File: config.mk
export PLATFORM = ihp-sg13g2
export DESIGN_NAME = dht11_read_ctrl
export DESIGN_NICKNAME = d
export VERILOG_FILES = /design/src/rtl/dht11_read_ctrl.sv
export SDC_FILE = /design/constraint.sdc
export NUM_CORES = 1
export LEC_CHECK = 0
export BUFFER_PORTS_ARGS = -buffer_cell sg13g2_buf_2
export CORE_MARGIN = 20
export CORE_UTILIZATION = 63
export CTS_BUF_LIST = sg13g2_buf_2 sg13g2_buf_4 sg13g2_buf_8
export DETAILED_ROUTE_END_ITERATION = 8
export PLACE_DENSITY = 0.88
export SLEW_MARGIN = 20
export SYNTH_ARGS = -nofsm -noshare
export SYNTH_HDL_FRONTEND = slang
export SYNTH_SLANG_ARGS = --single-unit
File: constraint.sdc
create_clock -name pCLK -period 2.5 [get_ports pCLK]
set_clock_uncertainty 0.05 [all_clocks]
set_input_delay 0.125 -clock pCLK [delete_from_list [all_inputs] [get_ports pCLK]]
set_output_delay 0.125 -clock pCLK [all_outputs]
set_load 0.03 [all_outputs]
File: src/rtl/dht11_read_ctrl.sv
// dht11_read_ctrl: read sequencer for the single-wire DHT11 sensor bus.
// Drives the host start pulse, checks the sensor preamble, decodes 40 bits,
// verifies the checksum and publishes humidity/temperature, then holds off.
// Ports:
//   pCLK, nRST         clock, synchronous active-low reset
//   START              read request level, accepted only when idle
//   DATA_IN / DATA_OE  pad level in / 1 = pull bus low
//   BUSY               high from acceptance until hold-off completes
//   VALID / ERR        one-cycle result pulses, ERR_CODE holds last code
//   HUM_*, TEMP_*      last good reading
module dht11_read_ctrl #(
    parameter int unsigned TICKS_PER_US  = 8,
    parameter int unsigned START_LOW_US  = 18000,
    parameter int unsigned TIMEOUT_US    = 100,
    parameter int unsigned BIT_THRESH_US = 40,
    parameter int unsigned HOLDOFF_US    = 1000000
) (
    input  logic       pCLK,
    input  logic       nRST,
    input  logic       START,
    input  logic       DATA_IN,
    output logic       DATA_OE,
    output logic       BUSY,
    output logic       VALID,
    output logic       ERR,
    output logic [1:0] ERR_CODE,
    output logic [7:0] HUM_INT,
    output logic [7:0] HUM_DEC,
    output logic [7:0] TEMP_INT,
    output logic [7:0] TEMP_DEC
);

    typedef enum logic [3:0] {
        S_IDLE,
        S_START_LOW,
        S_RELEASE,
        S_RESP_LOW,
        S_RESP_HIGH,
        S_BIT_LOW,
        S_BIT_HIGH,
        S_CHECK,
        S_FAIL,
        S_HOLDOFF
    } state_e;

    localparam int unsigned PW = (TICKS_PER_US > 1) ? $clog2(TICKS_PER_US) : 1;
    localparam logic [PW-1:0] PRESC_LAST = PW'(TICKS_PER_US - 1);
    localparam logic [19:0] START_LOW_C = 20'(START_LOW_US);
    localparam logic [19:0] TIMEOUT_C   = 20'(TIMEOUT_US);
    localparam logic [19:0] THRESH_C    = 20'(BIT_THRESH_US);
    localparam logic [19:0] HOLDOFF_C   = 20'(HOLDOFF_US);

    state_e state_q, state_d;

    logic [PW-1:0] presc_q, presc_d;
    logic [19:0]   us_cnt_q, us_cnt_d, us_inc;
    logic          us_tick;
    logic          tmo;

    // [0] first sync stage, [1] synced level, [2] previous synced level
    logic [2:0] sync_q, sync_d;
    logic       rise, fall;

    logic [39:0] shreg_q, shreg_d;
    logic [5:0]  bit_idx_q, bit_idx_d;
    logic [1:0]  code_q, code_d;
    logic        bit_val;

    logic       valid_q, valid_d;
    logic       err_q, err_d;
    logic [1:0] err_code_q, err_code_d;
    logic [7:0] hum_int_q, hum_int_d;
    logic [7:0] hum_dec_q, hum_dec_d;
    logic [7:0] temp_int_q, temp_int_d;
    logic [7:0] temp_dec_q, temp_dec_d;

    logic [7:0] sum;
    logic       sum_ok;

    assign sync_d = {sync_q[1:0], DATA_IN};
    assign rise   = sync_q[1] & ~sync_q[2];
    assign fall   = ~sync_q[1] & sync_q[2];

    // us_inc is the count as it stands after this cycle's tick, so a
    // compare against N fires exactly N microseconds after state entry.
    always_comb begin
        us_tick = (presc_q == PRESC_LAST);
        us_inc  = us_cnt_q;
        if (us_tick && (us_cnt_q != '1)) begin
            us_inc = us_cnt_q + 20'd1;
        end
        tmo     = (us_inc == TIMEOUT_C);
        bit_val = (us_cnt_q > THRESH_C);
    end

    assign sum    = shreg_q[39:32] + shreg_q[31:24]
                  + shreg_q[23:16] + shreg_q[15:8];
    assign sum_ok = (sum == shreg_q[7:0]);

    // State register
    always_ff @(posedge pCLK) begin
        if (!nRST) begin
            state_q <= S_IDLE;
        end else begin
            state_q <= state_d;
        end
    end

    // Next-state logic; an edge takes priority over a timeout
    always_comb begin
        state_d = state_q;
        unique case (state_q)
            S_IDLE: begin
                if (START) state_d = S_START_LOW;
            end
            S_START_LOW: begin
                if (us_inc == START_LOW_C) state_d = S_RELEASE;
            end
            S_RELEASE: begin
                if (fall)     state_d = S_RESP_LOW;
                else if (tmo) state_d = S_FAIL;
            end
            S_RESP_LOW: begin
                if (rise)     state_d = S_RESP_HIGH;
                else if (tmo) state_d = S_FAIL;
            end
            S_RESP_HIGH: begin
                if (fall)     state_d = S_BIT_LOW;
                else if (tmo) state_d = S_FAIL;
            end
            S_BIT_LOW: begin
                if (rise)     state_d = S_BIT_HIGH;
                else if (tmo) state_d = S_FAIL;
            end
            S_BIT_HIGH: begin
                if (fall) begin
                    state_d = (bit_idx_q == 6'd39) ? S_CHECK : S_BIT_LOW;
                end else if (tmo) begin
                    state_d = S_FAIL;
                end
            end
            S_CHECK, S_FAIL: begin
                state_d = S_HOLDOFF;
            end
            S_HOLDOFF: begin
                if (us_inc == HOLDOFF_C) state_d = S_IDLE;
            end
            default: state_d = S_IDLE;
        endcase
    end

    // Timebase restarts on every state change
    always_comb begin
        if (state_d != state_q) begin
            presc_d  = '0;
            us_cnt_d = '0;
        end else begin
            presc_d  = us_tick ? '0 : presc_q + PW'(1);
            us_cnt_d = us_inc;
        end
    end

    // Bit shifter and failure code capture
    always_comb begin
        shreg_d   = shreg_q;
        bit_idx_d = bit_idx_q;
        code_d    = code_q;
        if (state_q == S_RESP_HIGH && fall) begin
            shreg_d   = '0;
            bit_idx_d = '0;
        end
        if (state_q == S_BIT_HIGH && fall) begin
            shreg_d   = {shreg_q[38:0], bit_val};
            bit_idx_d = bit_idx_q + 6'd1;
        end
        if (state_d == S_FAIL && state_q != S_FAIL) begin
            code_d = (state_q == S_BIT_LOW || state_q == S_BIT_HIGH)
                   ? 2'b10 : 2'b01;
        end
    end

    // Output logic
    always_comb begin
        DATA_OE    = (state_q == S_START_LOW);
        BUSY       = (state_q != S_IDLE);
        valid_d    = 1'b0;
        err_d      = 1'b0;
        err_code_d = err_code_q;
        hum_int_d  = hum_int_q;
        hum_dec_d  = hum_dec_q;
        temp_int_d = temp_int_q;
        temp_dec_d = temp_dec_q;
        if (state_q == S_CHECK) begin
            if (sum_ok) begin
                valid_d    = 1'b1;
                err_code_d = 2'b00;
                hum_int_d  = shreg_q[39:32];
                hum_dec_d  = shreg_q[31:24];
                temp_int_d = shreg_q[23:16];
                temp_dec_d = shreg_q[15:8];
            end else begin
                err_d      = 1'b1;
                err_code_d = 2'b11;
            end
        end
        if (state_q == S_FAIL) begin
            err_d      = 1'b1;
            err_code_d = code_q;
        end
    end

    always_ff @(posedge pCLK) begin
        if (!nRST) begin
            presc_q    <= '0;
            us_cnt_q   <= '0;
            sync_q     <= 3'b111;
            shreg_q    <= '0;
            bit_idx_q  <= '0;
            code_q     <= 2'b00;
            valid_q    <= 1'b0;
            err_q      <= 1'b0;
            err_code_q <= 2'b00;
            hum_int_q  <= 8'h00;
            hum_dec_q  <= 8'h00;
            temp_int_q <= 8'h00;
            temp_dec_q <= 8'h00;
        end else begin
            presc_q    <= presc_d;
            us_cnt_q   <= us_cnt_d;
            sync_q     <= sync_d;
            shreg_q    <= shreg_d;
            bit_idx_q  <= bit_idx_d;
            code_q     <= code_d;
            valid_q    <= valid_d;
            err_q      <= err_d;
            err_code_q <= err_code_d;
            hum_int_q  <= hum_int_d;
            hum_dec_q  <= hum_dec_d;
            temp_int_q <= temp_int_d;
            temp_dec_q <= temp_dec_d;
        end
    end

    assign VALID    = valid_q;
    assign ERR      = err_q;
    assign ERR_CODE = err_code_q;
    assign HUM_INT  = hum_int_q;
    assign HUM_DEC  = hum_dec_q;
    assign TEMP_INT = temp_int_q;
    assign TEMP_DEC = temp_dec_q;

endmodule

## After elaboration in Yosys (flattened, before gate mapping)

Cells that the tools add are included.
W data, S select, Z words.

| word-level totals | value |
|---|---|
| flip-flop bits (word level) | 114 |
| input bits | 4 |
| logic and storage cells | 83 |

| operators by class | value |
|---|---|
| add/subtract/negate cells | 6 |
| order comparisons | 1 |
| eq/ne operators | 19 |
| muxes and demuxes | 24 |
| bitwise operators | 5 |
| reductions and logical operators | 14 |

Operators with widths:

| operator | count |
|---|---|
| $mux W40 | 2 |
| $mux W4 | 9 |
| $pmux W4 S9 | 1 |
| $add A8 B8 Y8 | 3 |
| $add A20 B1 Y20 const B | 1 |
| $eq A20 B15 Y1 const B | 1 |
| $eq A20 B20 Y1 const B | 1 |
| $eq A20 B7 Y1 const B | 1 |
| $gt A20 B6 Y1 const B | 1 |
| $mux W20 | 1 |
| $ne A20 B20 Y1 const B | 1 |
| $eq A4 B3 Y1 const B | 4 |
| $eq A4 B4 Y1 const B | 3 |
| $mux W6 | 2 |
| $mux W2 | 5 |
| $eq A4 B2 Y1 const B | 2 |
| $eq A8 B8 Y1 | 1 |
| $add A6 B1 Y6 const B | 1 |
| $eq A6 B6 Y1 const B | 1 |
| $eq A4 B1 Y1 const B | 1 |
| $logic_and A1 B1 Y1 | 4 |
| $logic_not A4 Y1 | 1 |
| $mux W1 | 4 |
| $ne A4 B4 Y1 | 1 |
| other kinds (11) | 17 |

## Longest topological paths before layout

Gate-level depths: netlist (run 1).

| depth | value |
|---|---|
| word-level depth | 9 |
| mapped depth | 16 |
| gate-level depth less buffers | 11 |

## Least setup slack after synthesis (run 1)

OpenSTA, ideal clock, no wires.

| timing path | value |
|---|---|
| path kind | reg-to-reg |
| start point | register presc_q[0] |
| end point | register us_cnt_q[7] |
| arrival time | 2.007 ns |
| data required time | 2.323 ns |
| slack | 0.316 ns |
| cell stages (with the launch flop) | 16 |
| path buffers | 4 |
| period minus slack after synthesis | 2.184 ns |
| path through | dfrbpq_1 -> buf_8 -> nand4_1 -> or4_1 -> buf_4 -> nor4_1 -> xnor2_1 -> nor3_2 -> nand4_1 -> or2_1 -> a221oi_1 -> or2_1 -> nand4_1 -> buf_4 -> buf_16 -> nor3_2 |

| on the way | value |
|---|---|
| longest elaborated chain between the ends | 9 |

RTL lines:

| what | RTL line | source |
|---|---|---|
| start: declaration | 55 | `logic [PW-1:0] presc_q, presc_d;` |
| start signal: assignment | 228 | `presc_q <= presc_d;` |
| $eq A3 B3 Y1 * | 87 | `us_tick = (presc_q == PRESC_LAST);` |
| $logic_and A1 B1 Y1 * | 89 | `if (us_tick && (us_cnt_q != '1)) begin` |
| $mux W20 * | 89 |  |
| $eq A20 B7 Y1 | 92 | `tmo = (us_inc == TIMEOUT_C);` |
| $mux W4 | -- |  |
| $mux W4 (on tied branches) | -- |  |
| $pmux W4 S9 | 112 | `unique case (state_q)` |
| $ne A4 B4 Y1 | 154 | `if (state_d != state_q) begin` |
| $reduce_or A2 Y1 (no line) | -- |  |
| end signal: assignment | 229 | `us_cnt_q <= us_cnt_d;` |
| end: declaration | 56 | `logic [19:0] us_cnt_q, us_cnt_d, us_inc;` |

Mark *: on every way between the ends. The rest lies on a longest branch, timed or not.
A chain may end at the register's enable or synchronous reset.

## Worst setup path in the final report (run 1)

| timing path | value |
|---|---|
| start point | register us_cnt_q[0] |
| end point | register us_cnt_q[7] |

| on the way | value |
|---|---|
| longest elaborated chain between the ends | 9 |

RTL lines:

| what | RTL line |
|---|---|
| parallel branches: the longest is 2 deep, another holds $add A20 B1 Y20 | -- |
| $mux W20 * | 89 |
| $eq A20 B7 Y1 | 92 |
| $mux W4 | -- |
| $mux W4 (on tied branches) | -- |
| $pmux W4 S9 | 112 |
| $ne A4 B4 Y1 | 154 |
| $reduce_or A2 Y1 (no line) | -- |

Mark *: on every way between the ends.

==> results of run 1 <==
[flip-flops by register name, summed over array words and instances, names as in the netlist, 4 cells and up]
name and count:
TEMP_DEC 8, bit_idx_q 6, HUM_INT 8, HUM_DEC 8
us_cnt_q 20, TEMP_INT 8, shreg_q 40, state_q 4
[synth_stat cells (5+ instances only)]
| library cell | count | area [um^2] |
|---|---|---|
| buf_2 | 16 | 145.2 |
| inv_1 | 14 | 76.20 |
| nand3_1 | 53 | 480.8 |
| nor4_1 | 11 | 119.8 |
| and2_1 | 73 | 662.3 |
| buf_4 | 7 | 101.6 |
| nor2_1 | 59 | 428.2 |
| and3_1 | 8 | 101.6 |
| xor2_1 | 15 | 217.7 |
| or2_1 | 11 | 99.79 |
| or4_1 | 5 | 72.58 |
| buf_8 | 11 | 259.5 |
| mux2_1 | 37 | 671.3 |
| nand4_1 | 21 | 228.6 |
| o21ai_1 | 25 | 226.8 |
| xnor2_1 | 43 | 624.2 |
| dfrbpq_1 | 114 | 5585 |
| nor2_2 | 13 | 141.5 |
| nor3_1 | 24 | 217.7 |
| nor2b_1 | 10 | 90.72 |
| a22oi_1 | 9 | 97.64 |
| buf_1 | 41 | 297.6 |
| a21oi_1 | 70 | 635.0 |
| nand2_1 | 70 | 508.0 |
| a21o_1 | 16 | 203.2 |
| nand2b_1 | 9 | 81.65 |
[final cells by class]
class                           count  area [um^2]  area share [%]
Clock buffer                       49         1156           7.581
Clock inverter                     14        76.20          0.4998
Inverter                           15        83.46          0.5474
Multi-Input combinational cell    603         6243           40.95
Sequential cell                   114         5592           36.68
Tie cell                          114        827.4           5.427
Timing Repair Buffer              152         1268           8.318
[metrics by stage]
step	cells	setup slack [ps]	total power, mW	utilization, %
floorplan	922	315.9	2.569	-
global placement	962	123.6	2.574	70.82
detailed placement	962	5.277	2.576	70.82
CTS	1028	16.66	4.696	77.47
global route	1061	-140.0	4.825	79.12
finish	1061	7.076	4.704	79.12
[power by group through the flow]
stage	Clock (mW)	Sequential (mW)	Combinational, mW
6_report	2.13	2.48	0.0919
5_1_grt	2.24	2.48	0.103
4_1_cts	2.14	2.48	0.0811
3_5_place_dp	0	2.50	0.0775
3_3_place_gp	0	2.50	0.0765
2_1_floorplan	0	2.50	0.0730
[cell usage in the layout, fill, tap and decap left out, drive strengths merged, types with 4 or more instances in the layout]
| master | n |
|---|---|
| a21o | 16 |
| a21oi | 70 |
| a221oi | 4 |
| a22oi | 9 |
| and2 | 73 |
| and3 | 8 |
| buf | 198 |
| dfrbpq | 114 |
| inv | 29 |
| mux2 | 37 |
| nand2 | 71 |
| nand2b | 9 |
| nand3 | 53 |
| nand4 | 21 |
| nor2 | 72 |
| nor2b | 11 |
| nor3 | 28 |
| nor4 | 12 |
| o21ai | 25 |
| or2 | 11 |
| or3 | 4 |
| or4 | 5 |
| tiehi | 114 |
| xnor2 | 43 |
| xor2 | 15 |
[logic make-up (layout without fill, tap and decap cells)]
logic type | after synthesis | in the layout | synth area share (%)
buf+inv | 91 | 230 | 7.323
xor+xnor | 58 | 58 | 6.611
mux | 37 | 37 | 5.272
compound gates | 124 | 124 | 9.586
other cells | 1 | 114 | 0.05699
simple gates | 384 | 384 | 27.30
flops | 114 | 114 | 43.85
[final timing paths]
check	from	endpoint	slack, ps	depth (start not counted)
worst max-delay path	us_cnt_q[0]	us_cnt_q[7]	7	15
worst min-delay path	sync_q[0]	sync_q[1]	220	1
worst max register to register	us_cnt_q[0]	us_cnt_q[7]	7	15
worst min register to register	sync_q[0]	sync_q[1]	220	1
[per-layer routing]
| layer | up-vias | GRT usage, % |
|---|---|---|
| Metal5 | - | 0 |
| Metal4 | 3 | 0.06736 |
| Metal2 | 2786 | 25.41 |
| Metal3 | 313 | 13.40 |
| Metal1 | 3219 | - |
[repair_timing]
action	CTS	global route
pin swaps	1	15
endpoints found under the setup margin	2	56
hold buffers	3	0
hold endpoints to repair	2	0
setup buffers	0	33
resized for setup	0	19
==> out/metrics.cfg, run 1 <==
[outcome]
outcome=finished with violations
violations=fanout limit

[drt]
drt-pass1-iter-count=5
drc_errors=0
wl_per_cell_um=22.34
top_layer=Metal5
drt_iter0_markers=427
metal3_length_um=9117
ant_nets=0
viasPerCell=5.958
wl_metal4_um=1820
wl_metal2_um=12740
vias=6321
wl_um=23700

[logic_synthesis]
syn_avg_cell_area_um2=15.74
ys_seq_elements=114
yosys.cell_types.count=37
synth_ff_type=dfrbpq_1
yosysWarningCount=1
synth_area_mm2=0.01274
yosysSeqAreaShare_pct=43.85
postSynthCellCount=809

[setup_path]
critPathSlowestCell=or4_1
path_class=register to register
cp-start-kind=register
crit_family=simple AND/OR/NAND/NOR gates
critPathBufInv=4
crit_chain=nand4_1 -> or4_1 -> buf_1 -> nor3_2 -> mux2_1 -> o21ai_1 -> nand3_1 -> or2_1 -> a221oi_1 -> buf_1 -> nand3_1 -> nand4_1 -> buf_2 -> buf_4 -> nor3_2
worstPathArrival_ps=2620
cpPeakStageDelay_ps=320
cp-end-kind=register
worstPathRequired_ps=2630
cp_max_fo=7

[timing]
finalHoldViolCount=0
relSlewSlack_pct=83.68
period_share_pct=99.72
fin_setup_tns_ps=0
finalSetupViolCount=0
maxSlewViolCount=0
fmax_mhz=401.1
fanout_violations=1
rsz0062_at_grt=yes
fin_hold_ws_ps=219.9
tightestPinTransition_ps=409.3
finalCriticalPeriod_ps=2493

[die]
ios=42
row_count=36
die_w_um=182.2
core_mm2=0.01927
nWellTaps=0
die_area_mm2=0.03319
chipHeight_um=182.2
initial_core_util_pct=66.09

[pwr]
switchingPower_mw=0.7557
p_per_area_mw_per_mm2=308.5
p_leak_nw=355.1
p_clk_share_pct=45.3
power_frac_seq_pct=52.7
p_sw_share_pct=16.06
internal_power_mw=3.948
pwr-share-comb_pct=2.0
ir_worst_vdd_mv=6.982

[placed_design]
gp_congestion=0.4701
numPortBuffers=41
post_dp_cell_area_mm2=0.01365
dp_hpwl_um=16130

[job]
drv_cap=0

[cells_and_area]
design_area_mm2=0.01525
diodes=0
drive_above_1_share_pct=12.63
area_growth_pct=19.72
fillers=758
fin_nets=1053

[grt]
grt_max_degree=17
grt_usage_pct=9.363
grt_pass1_vias=6001
antenna_found_initial=0
grt_pass1_wl_um=37110
grt.overflow.total=0

[clock_tree]
clock_path_buffers=3
clk_latency_ps=300
clkTransAtPathRegs_ps=20
cts_made_buffers=49
cts-root-buf=buf_8
cts_sinks=114
cts_tree=built
htree_levels=5

[min_path]
hold_path_class=register to register

Power figures use the tool's default switching activity.
==> run 2, diff against run 1 <==
--- a/config.mk
+++ b/config.mk
@@ -6,6 +6,7 @@
 export NUM_CORES = 1
 export LEC_CHECK = 0
 export BUFFER_PORTS_ARGS = -buffer_cell sg13g2_buf_2
+export CORE_ASPECT_RATIO = 0.8
 export CORE_MARGIN = 20
 export CORE_UTILIZATION = 63
 export CTS_BUF_LIST = sg13g2_buf_2 sg13g2_buf_4 sg13g2_buf_8
==> run 2 against run 1 <==
  * The flow finishes with violations (fanout limit, setup timing)
  * First-iteration DRC count up 22%
  * Register-to-register slack worse by 130 ps
  * Die area rose by 0.21%
  * Largest cell class unchanged
  * Clock power up 2%
==> out/metrics.cfg, run 2 (synthesis results as in run 1) <==
[outcome]
outcome=finished with violations  ; unchanged
violations=fanout limit, setup timing  ; was fanout limit

[timing]
fin_setup_tns_ps=-1613  ; was 0 ps
rsz0062_at_grt=yes  ; unchanged
setup_slack_ps=-123.3  ; was 7.076 ps
finalHoldViolCount=0  ; unchanged
finalCriticalPeriod_ps=2623  ; was 2493 ps
relSlewSlack_pct=85.93  ; was 83.68%
period_share_pct=104.9  ; was 99.72%
maxSlewViolCount=0  ; unchanged
fmax_mhz=381.2  ; was 401.1 MHz
fanout_violations=1  ; unchanged
finalSetupViolCount=22  ; was 0
tightestPinTransition_ps=352.8  ; was 409.3 ps

[clock_tree]
clkTransAtPathRegs_ps=30  ; was 20 ps
clock_path_buffers=3  ; unchanged
htree_levels=5  ; unchanged
cts_sinks=114  ; unchanged
clk_latency_ps=300  ; about the same
cts_made_buffers=49  ; unchanged
cts_tree=built  ; unchanged
cts-root-buf=buf_8  ; unchanged

[drt]
vias=6694  ; was 6321
viasPerCell=6.204  ; was 5.958
ant_nets=0  ; unchanged
wl_per_cell_um=26.07  ; was 22.34 um
drt_iter0_markers=522  ; was 427
wl_um=28130  ; was 23700 um
drc_errors=0  ; unchanged
drt-pass1-iter-count=5  ; unchanged

[setup_path]
reg2reg_to=us_cnt_q[7]  ; unchanged
reg2reg_from=presc_q[1]  ; was us_cnt_q[0]
cp-start-kind=register  ; unchanged
worstPathRequired_ps=2610  ; was 2630 ps
cp-end-kind=register  ; unchanged
cp_max_fo=8  ; was 7
path_class=register to register  ; unchanged
regToRegSetupSlack_ps=-120  ; was 7 ps
reg2reg_depth=14  ; was 15
worstPathArrival_ps=2740  ; was 2620 ps

[cells_and_area]
fin_nets=1071  ; was 1053
final_common_cell=tiehi  ; unchanged
max_flop_register=shreg_q  ; unchanged
drive_above_1_share_pct=13.16  ; was 12.63%
fillers=689  ; was 758
largest_register_ff_count=40  ; unchanged
layout.cells.non_filler=1079  ; was 1061
design_area_mm2=0.01549  ; was 0.01525 mm^2
multi_input_area_mm2=0.006285  ; was 0.006243 mm^2
utilization_pct=80.82  ; was 79.12%
area_growth_pct=21.60  ; was 19.72%
reg.largest.list=shreg_q (40), us_cnt_q (20)  ; unchanged
diodes=0  ; unchanged
final_cell_mix=tiehi, buf_1, dfrbpq_1, and2_1  ; was tiehi, dfrbpq_1, buf_1, and2_1
regArea_mm2=0.005592  ; unchanged

[placed_design]
dp_hpwl_um=17630  ; was 16130 um
post_dp_cell_area_mm2=0.01364  ; was 0.01365 mm^2
post-place-cells=960  ; was 962
numPortBuffers=41  ; unchanged
gp_congestion=0.4588  ; was 0.4701

[min_path]
whs_path_depth=3  ; was 1
hold_path.startpoint=nRST  ; was sync_q[0]
worst_hold_path.endpoint=shreg_q[38]  ; was sync_q[1]
hold_path_class=input pin to register  ; was register to register

[grt]
antenna_found_initial=0  ; unchanged
grt_usage_pct=10.22  ; was 9.363%
grt_max_degree=17  ; unchanged
grt_pass1_vias=6211  ; was 6001
grt_pass1_wl_um=40260  ; was 37110 um
grt.overflow.total=0  ; unchanged

[die]
row_count=32  ; was 36
ios=42  ; unchanged
nWellTaps=0  ; unchanged
die_area_mm2=0.03326  ; was 0.03319 mm^2
initial_core_util_pct=66.47  ; was 66.09%
die_w_um=199.0  ; was 182.2 um
core_mm2=0.01916  ; was 0.01927 mm^2
chipHeight_um=167.2  ; was 182.2 um

[pwr]
p_per_area_mw_per_mm2=307.1  ; was 308.5 mW/mm^2
p_leak_nw=348.4  ; was 355.1 nW
ir_worst_vdd_mv=3.864  ; was 6.982 mV

[job]
drv_cap=0  ; unchanged

run 2: through the flow:
step / worst slack, ps / power, mW / hold slack (ps)
after floorplan: 315.9 / 2.569 / 171.8
after global placement: 112.5 / 2.576 / 217.1
after detailed placement: -42.74 / 2.578 / 220.3
after CTS: 12.27 / 4.717 / 40.49
after global routing: -245.0 / 4.864 / 53.03
final: -123.3 / 4.756 / 57.43
run 2: metal layers:
metal | track usage (%) | wire [um] | up-vias
Metal1 | - | - | 3249
Metal2 | 24.97 | 13910 | 3068
Metal3 | 16.58 | 11970 | 373
Metal4 | 0.2119 | 2198 | 4
Metal5 | 0 | 46 | -
run 2: timing repair:
action / CTS / global route
setup buffers: 4 / 52
hold buffers: 1 / 0
endpoints found under the setup margin: 21 / 52
pin swaps: 2 / 25
hold endpoints to repair: 1 / 0
gates resized for setup: 1 / 28
cloned: 0 / 0
run 2: report_power, final:
part	switching, mW	internal (mW)	total [mW]
clock	0.719	1.45	2.17
sequential	0.00435	2.48	2.48
combinational	0.0732	0.0355	0.109
run 2: layout make-up:
type,count,area share (%)
Multi-Input combinational cell,603,40.59
Sequential cell,114,36.11
Timing Repair Buffer,170,9.467
Clock buffer,49,7.463
Tie cell,114,5.343
Inverter,15,0.5390
Clock inverter,14,0.4921
run 2: worst max-delay path by stage:
| stage | startpoint | endpoint | slack [ps] | cells past startpoint |
|---|---|---|---|---|
| after floorplan | presc_q[0] | us_cnt_q[7] | 320 | 15 |
| after global placement | presc_q[1] | us_cnt_q[7] | 110 | 13 |
| after detailed placement | presc_q[1] | us_cnt_q[14] | -40 | 13 |
| after CTS | presc_q[0] | us_cnt_q[9] | 10 | 14 |
| after global routing | presc_q[1] | us_cnt_q[7] | -250 | 14 |
| final | presc_q[1] | us_cnt_q[7] | -120 | 14 |
run 2: worst max-delay path: stages, from the launching register on:
cell	delay, ps
dfrbpq_2	210
nand4_1	180
buf_1	130
nor4_2	250
xor2_1	200
o21ai_1	80
nor3_1	230
nand3_1	190
o21ai_1	180
o21ai_1	130
o21ai_1	140
nand4_1	200
buf_8	150
buf_16	90
nor3_2	80
==> run 3, diff against run 2 <==
--- a/config.mk
+++ b/config.mk
@@ -11,6 +11,7 @@
 export CORE_UTILIZATION = 63
 export CTS_BUF_LIST = sg13g2_buf_2 sg13g2_buf_4 sg13g2_buf_8
 export DETAILED_ROUTE_END_ITERATION = 8
+export GPL_TIMING_DRIVEN = 0
 export PLACE_DENSITY = 0.88
 export SLEW_MARGIN = 20
 export SYNTH_ARGS = -nofsm -noshare
==> constraint.sdc (replaced) <==
create_clock -name pCLK -period 2.5 [get_ports pCLK]
set_clock_uncertainty 0.05 [all_clocks]
set_input_delay 0.5 -clock pCLK [delete_from_list [all_inputs] [get_ports pCLK]]
set_output_delay 0.5 -clock pCLK [all_outputs]
set_load 0.03 [all_outputs]
==> run 3 against run 2 <==
  * Total power up 0.96%
  * Largest cell class unchanged
  * Hold slack improved by 200 ps
  * Via count rose by 9.1%
  * Largest power group unchanged
  * Wire length rose by 14%
  * Critical path depth is 14 higher
  * Utilization increased by 4.3 points
  * Non-clock buffer count is 61 higher
  * The run still ends with fanout limit, setup timing unresolved
  * Sequential power about the same
  * Combinational power is 36% higher
  * Design area grew 5.3%
  * Final cell count rose by 5.7%
  * Worst setup slack lost 180 ps
==> out/metrics.cfg, run 3 (synthesis results as in run 1) <==
[timing]
finalHoldViolCount=0  ; unchanged
relSlewSlack_pct=86.69  ; was 85.93%
rsz0062_at_grt=yes  ; unchanged
fmax_mhz=356.2  ; was 381.2 MHz
maxSlewViolCount=0  ; unchanged
period_share_pct=112.3  ; was 104.9%
setup_slack_ps=-307.5  ; was -123.3 ps
finalCriticalPeriod_ps=2807  ; was 2623 ps
fin_hold_ws_ps=258.9  ; was 57.43 ps
fanout_violations=1  ; unchanged
finalSetupViolCount=24  ; was 22
fin_setup_tns_ps=-4157  ; was -1613 ps
tightestPinTransition_ps=333.7  ; was 352.8 ps

[drt]
vias=7301  ; was 6694
drc_errors=0  ; unchanged
wl_per_cell_um=28.09  ; was 26.07 um
drt_iter0_markers=692  ; was 522
wl_um=32020  ; was 28130 um
ant_nets=0  ; unchanged
drt-pass1-iter-count=5  ; unchanged
viasPerCell=6.404  ; was 6.204

[grt]
grt.overflow.total=0  ; unchanged
grt_pass1_wl_um=44210  ; was 40260 um
grt_pass1_vias=6580  ; was 6211
grt_usage_pct=11.37  ; was 10.22%
antenna_found_initial=0  ; unchanged
grt_max_degree=17  ; unchanged

[setup_path]
regToRegSetupSlack_ps=-310  ; was -120 ps
worstPathRequired_ps=2630  ; was 2610 ps
cp-end-kind=register  ; unchanged
cp-start-kind=register  ; unchanged
worstPathArrival_ps=2940  ; was 2740 ps
cpMostUsedCell=buf_1  ; was o21ai_1
cp_max_fo=8  ; unchanged
path_class=register to register  ; unchanged
cpPeakStageDelay_ps=280  ; was 250 ps
critPathSlowestCell=nand4_1  ; was nor4_2

[clock_tree]
cts_tree=built  ; unchanged
cts-root-buf=buf_8  ; unchanged
cts_sinks=114  ; unchanged
clk_latency_ps=300  ; about the same
clkTransAtPathRegs_ps=30  ; about the same
holdBufCountCts=0  ; was 1
htree_levels=5  ; unchanged
cts_made_buffers=49  ; unchanged
clock_path_buffers=3  ; unchanged

[cells_and_area]
diodes=0  ; unchanged
largest_register_ff_count=40  ; unchanged
drive_above_1_share_pct=15.70  ; was 13.16%
area_growth_pct=28.00  ; was 21.60%
final_common_cell=buf_1  ; was tiehi
fin_nets=1132  ; was 1071
max_flop_register=shreg_q  ; unchanged
final_cell_mix=buf_1, tiehi, dfrbpq_1, and2_1, nand2_1  ; was tiehi, buf_1, dfrbpq_1, and2_1
reg.largest.list=shreg_q (40), us_cnt_q (20)  ; unchanged

[pwr]
ir_worst_vdd_mv=3.893  ; was 3.864 mV
p_leak_nw=314.7  ; was 348.4 nW
p_per_area_mw_per_mm2=294.6  ; was 307.1 mW/mm^2

[die]
initial_core_util_pct=66.47  ; unchanged
die_w_um=199.0  ; unchanged
ios=42  ; unchanged
die_area_mm2=0.03326  ; unchanged
core_mm2=0.01916  ; unchanged
row_count=32  ; unchanged
chipHeight_um=167.2  ; unchanged
nWellTaps=0  ; unchanged

[job]
drv_cap=0  ; unchanged

[placed_design]
numPortBuffers=40  ; was 41
dp_hpwl_um=19030  ; was 17630 um
gp_congestion=0.4597  ; was 0.4588

[outcome]
violations=fanout limit, setup timing  ; unchanged
outcome=finished with violations  ; unchanged

[min_path]
hold_path_class=register to register  ; was input pin to register

-- run 3: metrics by stage --
stage | cell area, um^2 | std cells | worst slack [ps] | utilization [%] | power, mW
floorplan | 13560 | 922 | 315.9 | - | 2.569
global placement | 13920 | 962 | -58.96 | 72.64 | 2.589
detailed placement | 14190 | 1000 | -472.7 | 74.08 | 2.598
CTS | 15920 | 1100 | -62.52 | 83.11 | 4.737
global route | 16300 | 1140 | -476.4 | 85.08 | 4.892
finish | 16300 | 1140 | -307.5 | 85.08 | 4.802
-- run 3: layout make-up --
cell class                      count  area [um^2]
Clock buffer                       49         1156
Clock inverter                     14        76.20
Buffer                             73        825.6
Tie cell                          114        827.4
Fill cell                         634         2859
Multi-Input combinational cell    603         6300
Timing Repair Buffer              158         1442
Inverter                           15        83.46
Sequential cell                   114         5590
-- run 3: final timing paths --
kind,from,to,cells after the start
worst max-delay path,us_cnt_q[8],us_cnt_q[15],28
worst min-delay path,sync_q[0],sync_q[1],1
worst max register to register,us_cnt_q[8],us_cnt_q[15],28
worst min register to register,sync_q[0],sync_q[1],1
-- run 3: critical path, delay by kind of cell (launching register included) --
| family | cells | cell delay (ps) |
|---|---|---|
| and+or+nand+nor | 5 | 770 |
| xor gates and xnor gates | 1 | 100 |
| DFF | 1 | 170 |
| buffers and inverters | 22 | 1570 |
-- run 3: what timing repair did --
action                     CTS  global route
pin swaps                   27            35
setup endpoints to repair   41            49
resized for setup           33            16
setup buffers               37            45
-- run 3: layer usage --
layer	track usage, %	wire [um]	up-vias
Metal1	-	-	3375
Metal4	0.6358	3329	25
Metal3	17.59	13080	532
Metal5	0	186	-
Metal2	28.46	15420	3369
-- run 3: where the power goes --
group | internal, mW | total, mW | switching, mW
clock network | 1.45 | 2.18 | 0.728
logic | 0.0604 | 0.148 | 0.0872
registers | 2.47 | 2.48 | 0.00349
